## config.mk

```make
export PLATFORM = asap7
export DESIGN_NAME = flake_spawner
export DESIGN_NICKNAME = d
export VERILOG_FILES = /design/src/rtl/flake_spawner.sv
export SDC_FILE = /design/constraint.sdc
export NUM_CORES = 1
export LEC_CHECK = 0
export BUFFER_PORTS_ARGS = -buffer_cell BUFx4_ASAP7_75t_R
export CAP_MARGIN = 20
export CORE_UTILIZATION = 50
export CORNER = TC
export CTS_BUF_LIST = BUFx8_ASAP7_75t_R
export CTS_CLUSTER_SIZE = 14
export DETAILED_ROUTE_END_ITERATION = 8
export PLACE_DENSITY = 0.72
export SYNTH_ARGS = -nofsm -noshare
export SYNTH_HDL_FRONTEND = slang
export SYNTH_SLANG_ARGS = --single-unit
```

## constraint.sdc

```tcl
# times in ps, capacitances in fF
create_clock -name clk -period 900 [get_ports clk]
set_input_delay 180 -clock clk [delete_from_list [all_inputs] [get_ports clk]]
set_output_delay 180 -clock clk [all_outputs]
set_load 2 [all_outputs]
```

## src/rtl/flake_spawner.sv

```systemverilog
// flake_spawner: pool of falling snowflakes fed by the LFSR word; one slot walked per cycle after each frame_tick.
// Ports: clk/rst (async high), enable, frame_tick, rnd, level, hit_valid/hit_idx in; rd_idx -> rd_x/rd_y/rd_active (comb read),
//        active_count, busy, miss_pulse, spawn_drop, overrun out. Walk latency N+2 cycles from tick; ticks during a walk are dropped.
module flake_spawner #(
  parameter int NUM_FLAKES = 8,
  parameter int X_LIMIT    = 624,
  parameter int Y_MAX      = 480,
  parameter int SPAWN_BASE = 32
) (
  input  logic                          clk,
  input  logic                          rst,
  input  logic                          enable,
  input  logic                          frame_tick,
  input  logic [23:0]                   rnd,
  input  logic [3:0]                    level,
  input  logic                          hit_valid,
  input  logic [$clog2(NUM_FLAKES)-1:0] hit_idx,
  input  logic [$clog2(NUM_FLAKES)-1:0] rd_idx,
  output logic [9:0]                    rd_x,
  output logic [8:0]                    rd_y,
  output logic                          rd_active,
  output logic [4:0]                    active_count,
  output logic                          busy,
  output logic                          miss_pulse,
  output logic                          spawn_drop,
  output logic                          overrun
);

  localparam int IW = $clog2(NUM_FLAKES);
  localparam int CW = $clog2(SPAWN_BASE + 1);

  typedef enum logic [1:0] {IDLE, RUN, UPDATE, SPAWN} state_t;

  state_t                  state;
  logic [IW-1:0]           idx_q;
  logic [CW-1:0]           cnt_q;
  logic [9:0]              x_q   [NUM_FLAKES];
  logic [8:0]              y_q   [NUM_FLAKES];
  logic [2:0]              spd_q [NUM_FLAKES];
  logic [NUM_FLAKES-1:0]   act_q;

  // Combinational next-state helpers
  int                      reload_i;
  logic [CW-1:0]           reload;
  logic [CW-1:0]           cnt_eff;
  logic                    spawn_due;
  logic [9:0]              y_next;
  logic                    upd_retire;
  logic                    hit_on_upd;
  logic                    free_found;
  logic [IW-1:0]           free_idx;
  logic                    spawn_load;
  logic [9:0]              rx;
  logic [9:0]              x_new;
  logic [2:0]              spd_new;
  logic [NUM_FLAKES-1:0]   act_n;
  logic [4:0]              pop_n;
  logic                    unused_rnd;

  assign unused_rnd = ^rnd[23:12];

  assign rd_x      = x_q[rd_idx];
  assign rd_y      = y_q[rd_idx];
  assign rd_active = act_q[rd_idx];

  always_comb begin
    reload_i = SPAWN_BASE - 2 * int'(level);
    if (reload_i < 2) reload_i = 2;
  end
  assign reload = CW'(reload_i);

  // A level raise shortens a pending wait immediately rather than after the
  // current (longer) countdown expires.
  assign cnt_eff   = (cnt_q > reload) ? reload : cnt_q;
  assign spawn_due = (state == SPAWN) && (cnt_eff == CW'(1));

  // 10-bit sum so a flake near the bottom cannot wrap back to the top.
  assign y_next     = {1'b0, y_q[idx_q]} + {7'd0, spd_q[idx_q]};
  assign upd_retire = (state == UPDATE) && act_q[idx_q] && (y_next >= 10'(Y_MAX));
  assign hit_on_upd = hit_valid && (state == UPDATE) && (hit_idx == idx_q);

  // Lowest-index free slot: scan downward so the last match wins.
  always_comb begin
    free_found = 1'b0;
    free_idx   = '0;
    for (int i = NUM_FLAKES - 1; i >= 0; i--) begin
      if (!act_q[i]) begin
        free_found = 1'b1;
        free_idx   = IW'(i);
      end
    end
  end

  assign spawn_load = spawn_due && free_found;
  assign rx         = rnd[9:0];
  // Out-of-range x folds back into the screen instead of clamping to the edge.
  assign x_new      = (rx > 10'(X_LIMIT)) ? rx - 10'(X_LIMIT + 1) : rx;
  assign spd_new    = 3'd1 + {1'b0, rnd[11:10]};

  // A hit overrides both a bottom retire and a fresh spawn on the same slot.
  always_comb begin
    act_n = act_q;
    if (upd_retire) act_n[idx_q]    = 1'b0;
    if (spawn_load) act_n[free_idx] = 1'b1;
    if (hit_valid)  act_n[hit_idx]  = 1'b0;
  end

  always_comb begin
    pop_n = '0;
    for (int i = 0; i < NUM_FLAKES; i++) pop_n = pop_n + 5'(act_n[i]);
  end

  always_ff @(posedge clk or posedge rst) begin
    if (rst) begin
      state        <= IDLE;
      idx_q        <= '0;
      cnt_q        <= CW'(SPAWN_BASE);
      act_q        <= '0;
      active_count <= '0;
      busy         <= 1'b0;
      miss_pulse   <= 1'b0;
      spawn_drop   <= 1'b0;
      overrun      <= 1'b0;
      for (int i = 0; i < NUM_FLAKES; i++) begin
        x_q[i]   <= '0;
        y_q[i]   <= '0;
        spd_q[i] <= '0;
      end
    end else begin
      act_q      <= act_n;
      miss_pulse <= upd_retire && !hit_on_upd;
      spawn_drop <= spawn_due && !free_found;

      if (hit_valid || state == SPAWN) active_count <= pop_n;

      if (frame_tick && (state == UPDATE || state == SPAWN)) overrun <= 1'b1;

      if (state == UPDATE && act_q[idx_q] && !upd_retire) y_q[idx_q] <= y_next[8:0];

      if (spawn_load) begin
        x_q[free_idx]   <= x_new;
        y_q[free_idx]   <= '0;
        spd_q[free_idx] <= spd_new;
      end

      if (state == SPAWN) cnt_q <= spawn_due ? reload : cnt_eff - CW'(1);

      case (state)
        IDLE: if (enable) state <= RUN;
        RUN: begin
          if (!enable) begin
            state <= IDLE;
          end else if (frame_tick) begin
            state <= UPDATE;
            idx_q <= '0;
            busy  <= 1'b1;
          end
        end
        UPDATE: begin
          if (idx_q == IW'(NUM_FLAKES - 1)) state <= SPAWN;
          else                              idx_q <= idx_q + IW'(1);
        end
        SPAWN: begin
          busy  <= 1'b0;
          state <= enable ? RUN : IDLE;
        end
        default: state <= IDLE;
      endcase
    end
  end

endmodule

```

==> results of run 1 <==
[worst max-delay path: stages (launching register included)]
cell and delay, ps:
DFFASRHQNx1 84, BUFx10 47, NOR2x1 30, OA211x2 46, OR4x1 54, AO32x1 40
OA211x2 47, OAI21x1 38, OR5x1 38, OA211x2 33, FAx1 44, INVx1 18
FAx1 48, INVx1 18, FAx1 61, OR3x1 38, OA21x2 32, OR5x1 56
OA211x2 41
[synthesized netlist by cell type]
library cell	count	area [um^2]
OAI21x1	18	2.10
BUFx12f	3	0.787
OA21x2	146	14.9
INVx1	131	5.73
DFFASRHQNx1	203	77.0
AND4x1	16	1.63
BUFx3	3	0.262
NAND3x1	1	0.160
AOI21x1	12	1.40
TIELOx1	1	0.0437
NOR2x1	30	2.62
INVx4	1	0.0875
AOI211x1	2	0.350
OAI22x1	1	0.146
AO21x1	74	6.47
OR4x1	9	0.919
NAND2x1	270	23.6
AND2x2	39	3.41
BUFx2	94	6.85
INVx3	1	0.0729
AO31x2	1	0.233
AO32x1	5	0.583
NOR3x1	1	0.160
INVx2	1	0.0583
XNOR2x2	18	2.89
OR5x1	11	1.28
OA221x2	1	0.233
AO221x1	4	0.583
BUFx6f	6	0.875
OR2x2	39	3.41
OR3x1	52	4.55
TIEHIx1	1	0.0437
AND5x1	1	0.117
BUFx4f	1	0.117
OA211x2	175	20.4
AOI22x1	2	0.292
OA31x2	1	0.219
XOR2x2	8	1.28
FAx1	5	1.02
AND3x1	20	1.75
[kinds of logic (layout without fill, tap and decap cells)]
logic type	after synthesis	after routing	share of synthesized area
simple gates	489	489	0.231
compound gates	442	442	0.254
buf+inv	241	254	0.0787
flops	203	203	0.408
xor+xnor	26	26	0.0221
fa+ha+maj	5	5	0.00541
other cells	2	204	0.000464
[final cells by class]
cell class              count  area (um^2)
fillers                  2020          165
multi-input cells         962         96.8
flip-flops and latches    203         77.0
tie cells                 204         8.92
repair buffers             73         7.46
inverters                 134         6.01
clock buffers              30         5.25
well taps                 142         4.14
clock inverters            17        0.933
[registers in the layout, summed over array words and instances (netlist names)]
register / count
spawn_drop: 1
miss_pulse: 1
act_q: 8
overrun: 1
idx_q: 3
state: 2
busy: 1
cnt_q: 6
active_count: 4
spd_q: 24
x_q: 80
y_q: 72
[how the worst max path moves through the flow]
stage                     startpoint               to  cells after the start
after detailed placement    level[0]  active_count[2]                     19
after CTS                   idx_q[0]  active_count[2]                     18
final                       idx_q[0]  active_count[2]                     18
after global routing        idx_q[0]  active_count[2]                     18
after global placement      level[0]  active_count[2]                     19
after floorplan             level[0]  active_count[2]                     21
[per-layer routing]
metal | track usage | wire length, um | part of all wire | vias up
M4 | 0.0241 | 556 | 0.13 | 96
M7 | 0 | 0 | 0 | -
M3 | 0.239 | 2200 | 0.50 | 1017
M2 | 0.276 | 1530 | 0.35 | 7846
M5 | 0.0181 | 83 | 0.019 | 0
M1 | - | - | - | 4980
M6 | 0 | 0 | 0 | 0
[power by group through the flow]
| stage | Clock [mW] | Combinational, mW | Sequential [mW] |
|---|---|---|---|
| 2_1_floorplan | 0 | 0.446 | 0.324 |
| 3_3_place_gp | 0 | 0.487 | 0.334 |
| 3_5_place_dp | 0 | 0.490 | 0.334 |
| 4_1_cts | 0.219 | 0.492 | 0.329 |
| 5_1_grt | 0.229 | 0.517 | 0.333 |
| 6_report | 0.219 | 0.498 | 0.330 |
[stage by stage]
stage / utilization / cells
2_1_floorplan: - / 1610
3_3_place_gp: 0.539 / 1718
3_5_place_dp: 0.539 / 1718
4_1_cts: 0.555 / 1765
5_1_grt: 0.555 / 1765
6_report: 0.555 / 1765
==> metrics.csv, run 1 <==
metric;value;unit
status;complete, no violations;
vdd_drop_max;0.00223;V
reg2reg_slack;69;ps
fin_crit_sh;0.924;
fin_area;206;um^2
synth_cell_types;40;
synth_area;189;um^2
r2r-end;active_count[2];
period_needed;831;ps
cts.sinks;203;
clkTransAtPathRegs;15;ps
n_antenna_cell;0;
path_class;reg2reg;
grt_first_pass_wirelength;6.71;mm
setup_tns;0;ps
grt_pass1_vias;12300;
timing.final.hold_violations;0;
cp-end-kind;register;
dr.first_iter.drc_count;385;
die_width;21.4;um
area_delta_synth_final;9.43;%
htree_num_levels;1;
avgSynthCellArea;0.134;um^2
cts_tree;built;
seq_area_frac_synth;0.408;
cts_made_buffers;26;
vias;13900;
port_buffers;54;
relSlewSlack;0.171;
min_to;active_count[0];
fp.coreArea;372;um^2
intPower;0.631;mW
setup_viol;0;
grt_usage;0.114;
required;977;ps
hold_path.class;reg2reg;
row_count;71;
layout_commonest_cell;NAND2x1;
max_slew.worst_pin.slew;265;ps
final_cell_mix;270 x NAND2x1, 203 x DFFASRHQNx1, 203 x TIEHIx1;
cts_max_path_buffers;3;
first_pass_iters;4;
pwr_density_cell;5070;mW/mm^2
clkPwrFrac;0.209;
worst_slack;68.6;ps
drc;0;
start_util;0.508;
cts_hold_buf;0;
drive_above_1_share;0.334;
final_nets;1648;
io-pin-count;68;
power_leakage;164;nW
whs_path_depth;1;
grt_overflow_total;0;
worstReg2RegStart;idx_q[0];
p_comb_frac;0.476;
routed_wirelength;4.37;mm
arrival;909;ps
startpoint_type;register;
pre_cts_slack;58.3;ps
p_total;1.05;mW
power_switching_share;0.397;
min_from;active_count[0];
postCtsSetupRepairBufs;0;
whs;56.3;ps
synth_seq_cells;203;
syn_inst;1408;
max_freq;1200;MHz
pwr-share-seq;0.315;
gp_congestion;0.612;
viasPerCell;7.90;
cts_root_buf;BUFx8;
maxSlewViolCount;0;
cts_resized;0;
dp_hpwl;2.74;mm
die_y;21.4;um
finClkSkew;5.98;ps
die-area;459;um^2
ys.warnings.count;1;
detail-route-antenna-nets;0;
crit_fanout;56;
rsz0062_at_grt;no;
drv_cap;0;
grt_max_degree;93;
reg2regPathDepth;18;
p_sw;0.415;mW
clk-insertion-delay-late;86;ps
place_area;200;um^2
wl_per_cell;2.47;um
Note: power is estimated with default switching activity, not from simulation.
==> inputs of run 2 (changes only) <==
--- a/config.mk
+++ b/config.mk
@@ -7,12 +7,12 @@
 export LEC_CHECK = 0
 export BUFFER_PORTS_ARGS = -buffer_cell BUFx4_ASAP7_75t_R
 export CAP_MARGIN = 20
-export CORE_UTILIZATION = 50
+export CORE_ASPECT_RATIO = 0.7
+export CORE_UTILIZATION = 40
 export CORNER = TC
 export CTS_BUF_LIST = BUFx8_ASAP7_75t_R
 export CTS_CLUSTER_SIZE = 14
 export DETAILED_ROUTE_END_ITERATION = 8
-export PLACE_DENSITY = 0.72
 export SYNTH_ARGS = -nofsm -noshare
 export SYNTH_HDL_FRONTEND = slang
 export SYNTH_SLANG_ARGS = --single-unit
==> run 2 against run 1 <==
Die area grew 23%. Clock power barely moved. Via count up 1.4%. Global-route usage is 1.7 points lower.
==> metrics.csv, run 2 (synthesis results as in run 1) <==
metric;value;unit;change
status;complete, no violations;;
grt_pass1_vias;12000;;-3.1%
max_slew.worst_pin.slew;225;ps;-40.3 ps
vias;14100;;+1.4%
cp-end-kind;register;;
gp_congestion;0.573;;-6.4%
rsz0062_at_grt;no;;
viasPerCell;7.90;;about the same
startpoint_type;register;;
top_register;x_q;;
row_count;66;;-7.0%
fin_crit_sh;0.939;;+0.0151
first_pass_iters;4;;unchanged
layout_commonest_cell;NAND2x1;;
timing.final.hold_violations;0;;unchanged
max_freq;1180;MHz;-1.6%
cts_tree;built;;
dp_hpwl;2.90;mm;+6.1%
pwr_density_cell;5070;mW/mm^2;about the same
postCtsSetupRepairBufs;0;;unchanged
place_area;201;um^2;+0.44%
dr.first_iter.drc_count;467;;+21%
detail-route-antenna-nets;0;;unchanged
arrival;921;ps;+12 ps
relSlewSlack;0.297;;+0.126
area_delta_synth_final;9.85;%;
gr-usage-m3;0.177;;-0.0622
cts_resized;0;;unchanged
path_class;reg2reg;;
n_fill_cell;2398;;+19%
final_cell_mix;270 x NAND2x1, 203 x DFFASRHQNx1, 203 x TIEHIx1;;
hold_path.class;reg2reg;;
drive_above_1_share;0.334;;unchanged
die_y;20.2;um;-5.9%
drv_cap;0;;unchanged
n_antenna_cell;0;;unchanged
fin_area;207;um^2;+0.39%
vdd_drop_max;0.00200;V;-10%
drc;0;;unchanged
start_util;0.408;;-0.0992
reg_top3;x_q (80), y_q (72), spd_q (24);;
top_usage_layer;M2;;
port_buffers;54;;unchanged
grt_max_degree;93;;unchanged
cts_root_buf;BUFx8;;
cts.sinks;203;;unchanged
multi_input_area;96.8;um^2;unchanged
routed_wirelength;4.65;mm;+6.5%
setup_tns;0;ps;unchanged
maxSlewViolCount;0;;unchanged
clk-insertion-delay-late;84;ps;-2 ps
htree_num_levels;1;;unchanged
clkTransAtPathRegs;16;ps;about the same
cts_max_path_buffers;3;;unchanged
finClkSkew;5.93;ps;-0.0485 ps
crit_fanout;60;;+7.1%
period_needed;845;ps;+13.6 ps
final_nets;1650;;+0.12%
largest_reg_flops;80;;unchanged
grt_usage;0.0971;;-0.0173
grt_first_pass_wirelength;6.94;mm;+3.5%
use_m2;0.265;;-0.0111
die_width;28.0;um;+30%
m4_usage;0.0215;;-0.00262
fp.coreArea;462;um^2;+24%
die-area;564;um^2;+23%
wl_per_cell;2.60;um;+5.1%
io-pin-count;68;;unchanged
setup_viol;0;;unchanged
power_leakage;164;nW;+0.21%
cts_hold_buf;0;;unchanged
cts_made_buffers;24;;-7.7%
grt_overflow_total;0;;unchanged
seq_area;77.0;um^2;unchanged
required;976;ps;about the same
==> run 2: cell count changes in the layout (fill, tap and decap cells not counted), sizes merged <==
cell	change
INV	-6
BUF	+6
==> run 2: through the flow <==
stage	util	power (mW)	setup WS [ps]	cells	hold WS (ps)
after floorplan	-	0.770	38.1	1610	54.9
after global placement	0.435	0.829	58.8	1746	57.1
after detailed placement	0.435	0.830	52.5	1746	57.4
after CTS	0.449	1.05	74.5	1789	57.7
after global routing	0.449	1.09	35.2	1789	59.5
final	0.449	1.05	55.0	1789	57.3
==> run 2: worst max-delay path: stages (launching register included) <==
cell and delay [ps]:
DFFASRHQNx1 69, BUFx6f 39, NOR2x1 40, OA211x2 48, OR4x1 53, AO32x1 39, OA211x2 47, OAI21x1 39
OR5x1 39, OA211x2 34, FAx1 44, INVx1 18, FAx1 48, INVx1 18, FAx1 64, OR3x1 40
OA21x2 32, OR5x1 56, OA211x2 41
==> run 2: layout make-up <==
type / count / share of cell area
clock buffers: 32 / 0.0270
repair buffers: 77 / 0.0369
well taps: 166 / 0.0234
inverters: 134 / 0.0290
flip-flops and latches: 203 / 0.371
tie cells: 204 / 0.0431
clock inverters: 11 / 0.00246
multi-input cells: 962 / 0.467
==> run 2: report_power, final <==
part	switching, mW	internal, mW
Clock	0.0971	0.122
Combinational	0.273	0.230
Sequential	0.0442	0.285
Total	0.414	0.637
==> run 2: metal layers <==
layer  up-vias  routed length, um
M7           -                  0
M2        8114               2000
M4         105                499
M3         937               2050
M5           0                 98
M6           0                  0
M1        4982                  -
==> run 2: path summary, 6_finish.rpt <==
| kind | slack [ps] | startpoint | cells after the start | end |
|---|---|---|---|---|
| worst min register to register | 57 | active_count[0] | 1 | active_count[0] |
| worst max register to register | 55 | idx_q[0] | 18 | active_count[2] |
| worst max-delay path | 55 | idx_q[0] | 18 | active_count[2] |
| min in group asynchronous | 130 | rst | 2 | x_q[6] |
| worst min-delay path | 57 | active_count[0] | 1 | active_count[0] |
| max in group asynchronous | 597 | rst | 3 | cnt_q[5] |
==> inputs of run 3 (changes only) <==
--- a/config.mk
+++ b/config.mk
@@ -13,6 +13,7 @@
 export CTS_BUF_LIST = BUFx8_ASAP7_75t_R
 export CTS_CLUSTER_SIZE = 14
 export DETAILED_ROUTE_END_ITERATION = 8
+export MAX_ROUTING_LAYER = M5
 export SYNTH_ARGS = -nofsm -noshare
 export SYNTH_HDL_FRONTEND = slang
 export SYNTH_SLANG_ARGS = --single-unit
==> run 3 against run 2 <==
Clock skew fell by 0.54 ps. Sequential share of layout area fell by 0.060 points. Design area is 0.16% higher. Count of clock-buffer cells in the layout rose by 2. Worst hold slack lost 0.30 ps. Global-route usage rose by 3.0 points. Sequential cell count is the same. Combinational power about the same. Maximum frequency is 1.9% higher. Largest cell class unchanged.
==> metrics.csv, run 3 (synthesis results as in run 1) <==
metric;value;unit;change
io-pin-count;68;;unchanged
largest_reg_flops;80;;unchanged
arrival;906;ps;-15 ps
place_inst;1746;;unchanged
start_util;0.408;;unchanged
p_sw;0.413;mW;-0.31%
htree_num_levels;1;;unchanged
vias;14000;;-0.90%
final_cell_mix;270 x NAND2x1, 203 x DFFASRHQNx1, 203 x TIEHIx1;;
cts.sinks;203;;unchanged
first_pass_iters;4;;unchanged
reg2reg_slack;71;ps;+16 ps
postCtsSetupRepairBufs;0;;unchanged
fp.coreArea;462;um^2;unchanged
p_comb_frac;0.474;;-0.004
cp_common_cell;OA211x2;;
path_class;reg2reg;;
finClkSkew;5.39;ps;-0.538 ps
cp_slowest_stage_delay;69;ps;about the same
layout_commonest_cell;NAND2x1;;
drv_cap;0;;unchanged
wl_m2;2.03;mm;+1.5%
startpoint_type;register;;
intPower;0.643;mW;+1.0%
grt_max_degree;68;;-27%
pwr-share-seq;0.312;;about the same
max_freq;1210;MHz;+1.9%
timing.final.hold_violations;0;;unchanged
clkTransAtPathRegs;16;ps;about the same
worst_slack;70.7;ps;+15.7 ps
setup_viol;0;;unchanged
gp_congestion;0.616;;+7.5%
viasPerCell;7.83;;-0.95%
crit_buf_inv;3;;unchanged
hold_path.class;reg2reg;;
cp-end-kind;register;;
crit_path_cell_trace;BUFx6f -> NOR2x1 -> OA211x2 -> OR4x1 -> AO32x1 -> OA211x2 -> OAI21x1 -> OR5x1 -> OA211x2 -> FAx1 -> INVx1 -> FAx1 -> INVx1 -> FAx1 -> OR3x1 -> OA21x2 -> OR5x1 -> OA211x2;;
power_leakage;164;nW;+0.31%
n_antenna_cell;0;;unchanged
required;977;ps;about the same
row_count;66;;unchanged
grt_pass1_vias;11900;;-0.084%
worst-path-stages;18;;unchanged
clk-insertion-delay-late;83;ps;about the same
maxSlewViolCount;0;;unchanged
cts_root_buf;BUFx8;;
grt_usage;0.127;;+0.0296
setup_tns;0;ps;unchanged
area_delta_synth_final;10.0;%;
whs_path_depth;1;;unchanged
port_buffers;54;;unchanged
p_total;1.06;mW;+0.50%
rsz0062_at_grt;no;;
cts_hold_buf;0;;unchanged
top_register;x_q;;
detail-route-antenna-nets;0;;unchanged
die_width;28.0;um;unchanged
drive_above_1_share;0.334;;+0.000410
cpMaxStageDelayCell;DFFASRHQNx1;;
cts_max_path_buffers;3;;unchanged
fin_crit_sh;0.921;;-0.0174
relSlewSlack;0.245;;-0.0519
reg2regPathDepth;18;;unchanged
crit_fanout;60;;unchanged
cts_made_buffers;24;;unchanged
wl_per_cell;2.61;um;+0.37%
route.m3.wl;2.05;mm;about the same
die_y;20.2;um;unchanged
wl_m4;494;um;-1.0%
period_needed;829;ps;-15.7 ps
cts_resized;0;;unchanged
max_slew.worst_pin.slew;242;ps;+16.6 ps
final_nets;1650;;unchanged
dp_hpwl;2.93;mm;+0.96%
final_cells;1790;;+0.056%
die-area;564;um^2;unchanged
dr.first_iter.drc_count;407;;-13%
pre_cts_slack;56.2;ps;+3.72 ps
pwr_density_cell;5090;mW/mm^2;+0.34%
crit_family;compound AO/OA/AOI/OAI gates;;
grt_overflow_total;0;;unchanged
status;complete, no violations;;
cts_tree;built;;
power_switching_share;0.391;;-0.00316
n_fill_cell;2385;;-0.54%
drc;0;;unchanged
clkPwrFrac;0.213;;+0.004
routed_wirelength;4.67;mm;+0.43%
vdd_drop_max;0.00177;V;-11%
grt_first_pass_wirelength;6.96;mm;+0.17%
reg_top3;x_q (80), y_q (72), spd_q (24);;
## run 3: changes by cell type in the layout (fill, tap and decap cells not counted), sizes merged
cell | previous run | this run
BUF | 109 | 111
INV | 145 | 144
## run 3: worst paths after layout
kind | to | from
hold / removal | active_count[3] | active_count[3]
setup reg to reg | active_count[2] | idx_q[0]
min in group asynchronous | x_q[18] | rst
setup / recovery | active_count[2] | idx_q[0]
max in group asynchronous | overrun | rst
hold reg to reg | active_count[3] | active_count[3]
## run 3: stage by stage
stage | area [um^2] | hold WS, ps | util
CTS | 208 | 57.2 | 0.449
finish | 208 | 57.0 | 0.449
floorplan | 197 | 54.9 | -
detailed placement | 201 | 57.4 | 0.436
global placement | 201 | 57.0 | 0.436
global route | 208 | 59.4 | 0.449
## run 3: power by group through the flow
stage / combinational (mW) / sequential, mW / clock [mW]
after floorplan: 0.446 / 0.324 / 0
after global placement: 0.495 / 0.334 / 0
after detailed placement: 0.497 / 0.334 / 0
after CTS: 0.498 / 0.329 / 0.228
after global routing: 0.523 / 0.332 / 0.238
final: 0.501 / 0.330 / 0.225
## run 3: routing by layer
metal | vias up | track usage | part of all wire
M3 | 961 | 0.177 | 0.44
M2 | 7980 | 0.270 | 0.44
M5 | 0 | 0.0131 | 0.019
M1 | 4983 | - | -
M4 | 87 | 0.0181 | 0.11
M6 | 0 | - | 0
M7 | - | - | 0
## run 3: worst reg2reg max path, stage delays in order, from the launching register on
cell	delay (ps)
DFFASRHQNx1	69
BUFx6f	49
NOR2x1	46
OA211x2	48
OR4x1	52
AO32x1	39
OA211x2	47
OAI21x1	40
OR5x1	39
OA211x2	34
FAx1	44
INVx1	17
FAx1	48
INVx1	18
FAx1	64
OR3x1	40
OA21x2	31
OR5x1	56
OA211x2	41
## run 3: layout make-up
cell class / instances / area (um^2) / area share
clock buffer: 34 / 5.95 / 0.0287
clock inverter: 10 / 0.437 / 0.00211
inverter: 134 / 6.01 / 0.0289
multi-input combinational: 962 / 96.8 / 0.466
sequential: 203 / 77.0 / 0.371
tie: 204 / 8.92 / 0.0430
timing repair buffer: 77 / 7.70 / 0.0371
tap: 166 / 4.84 / 0.0233
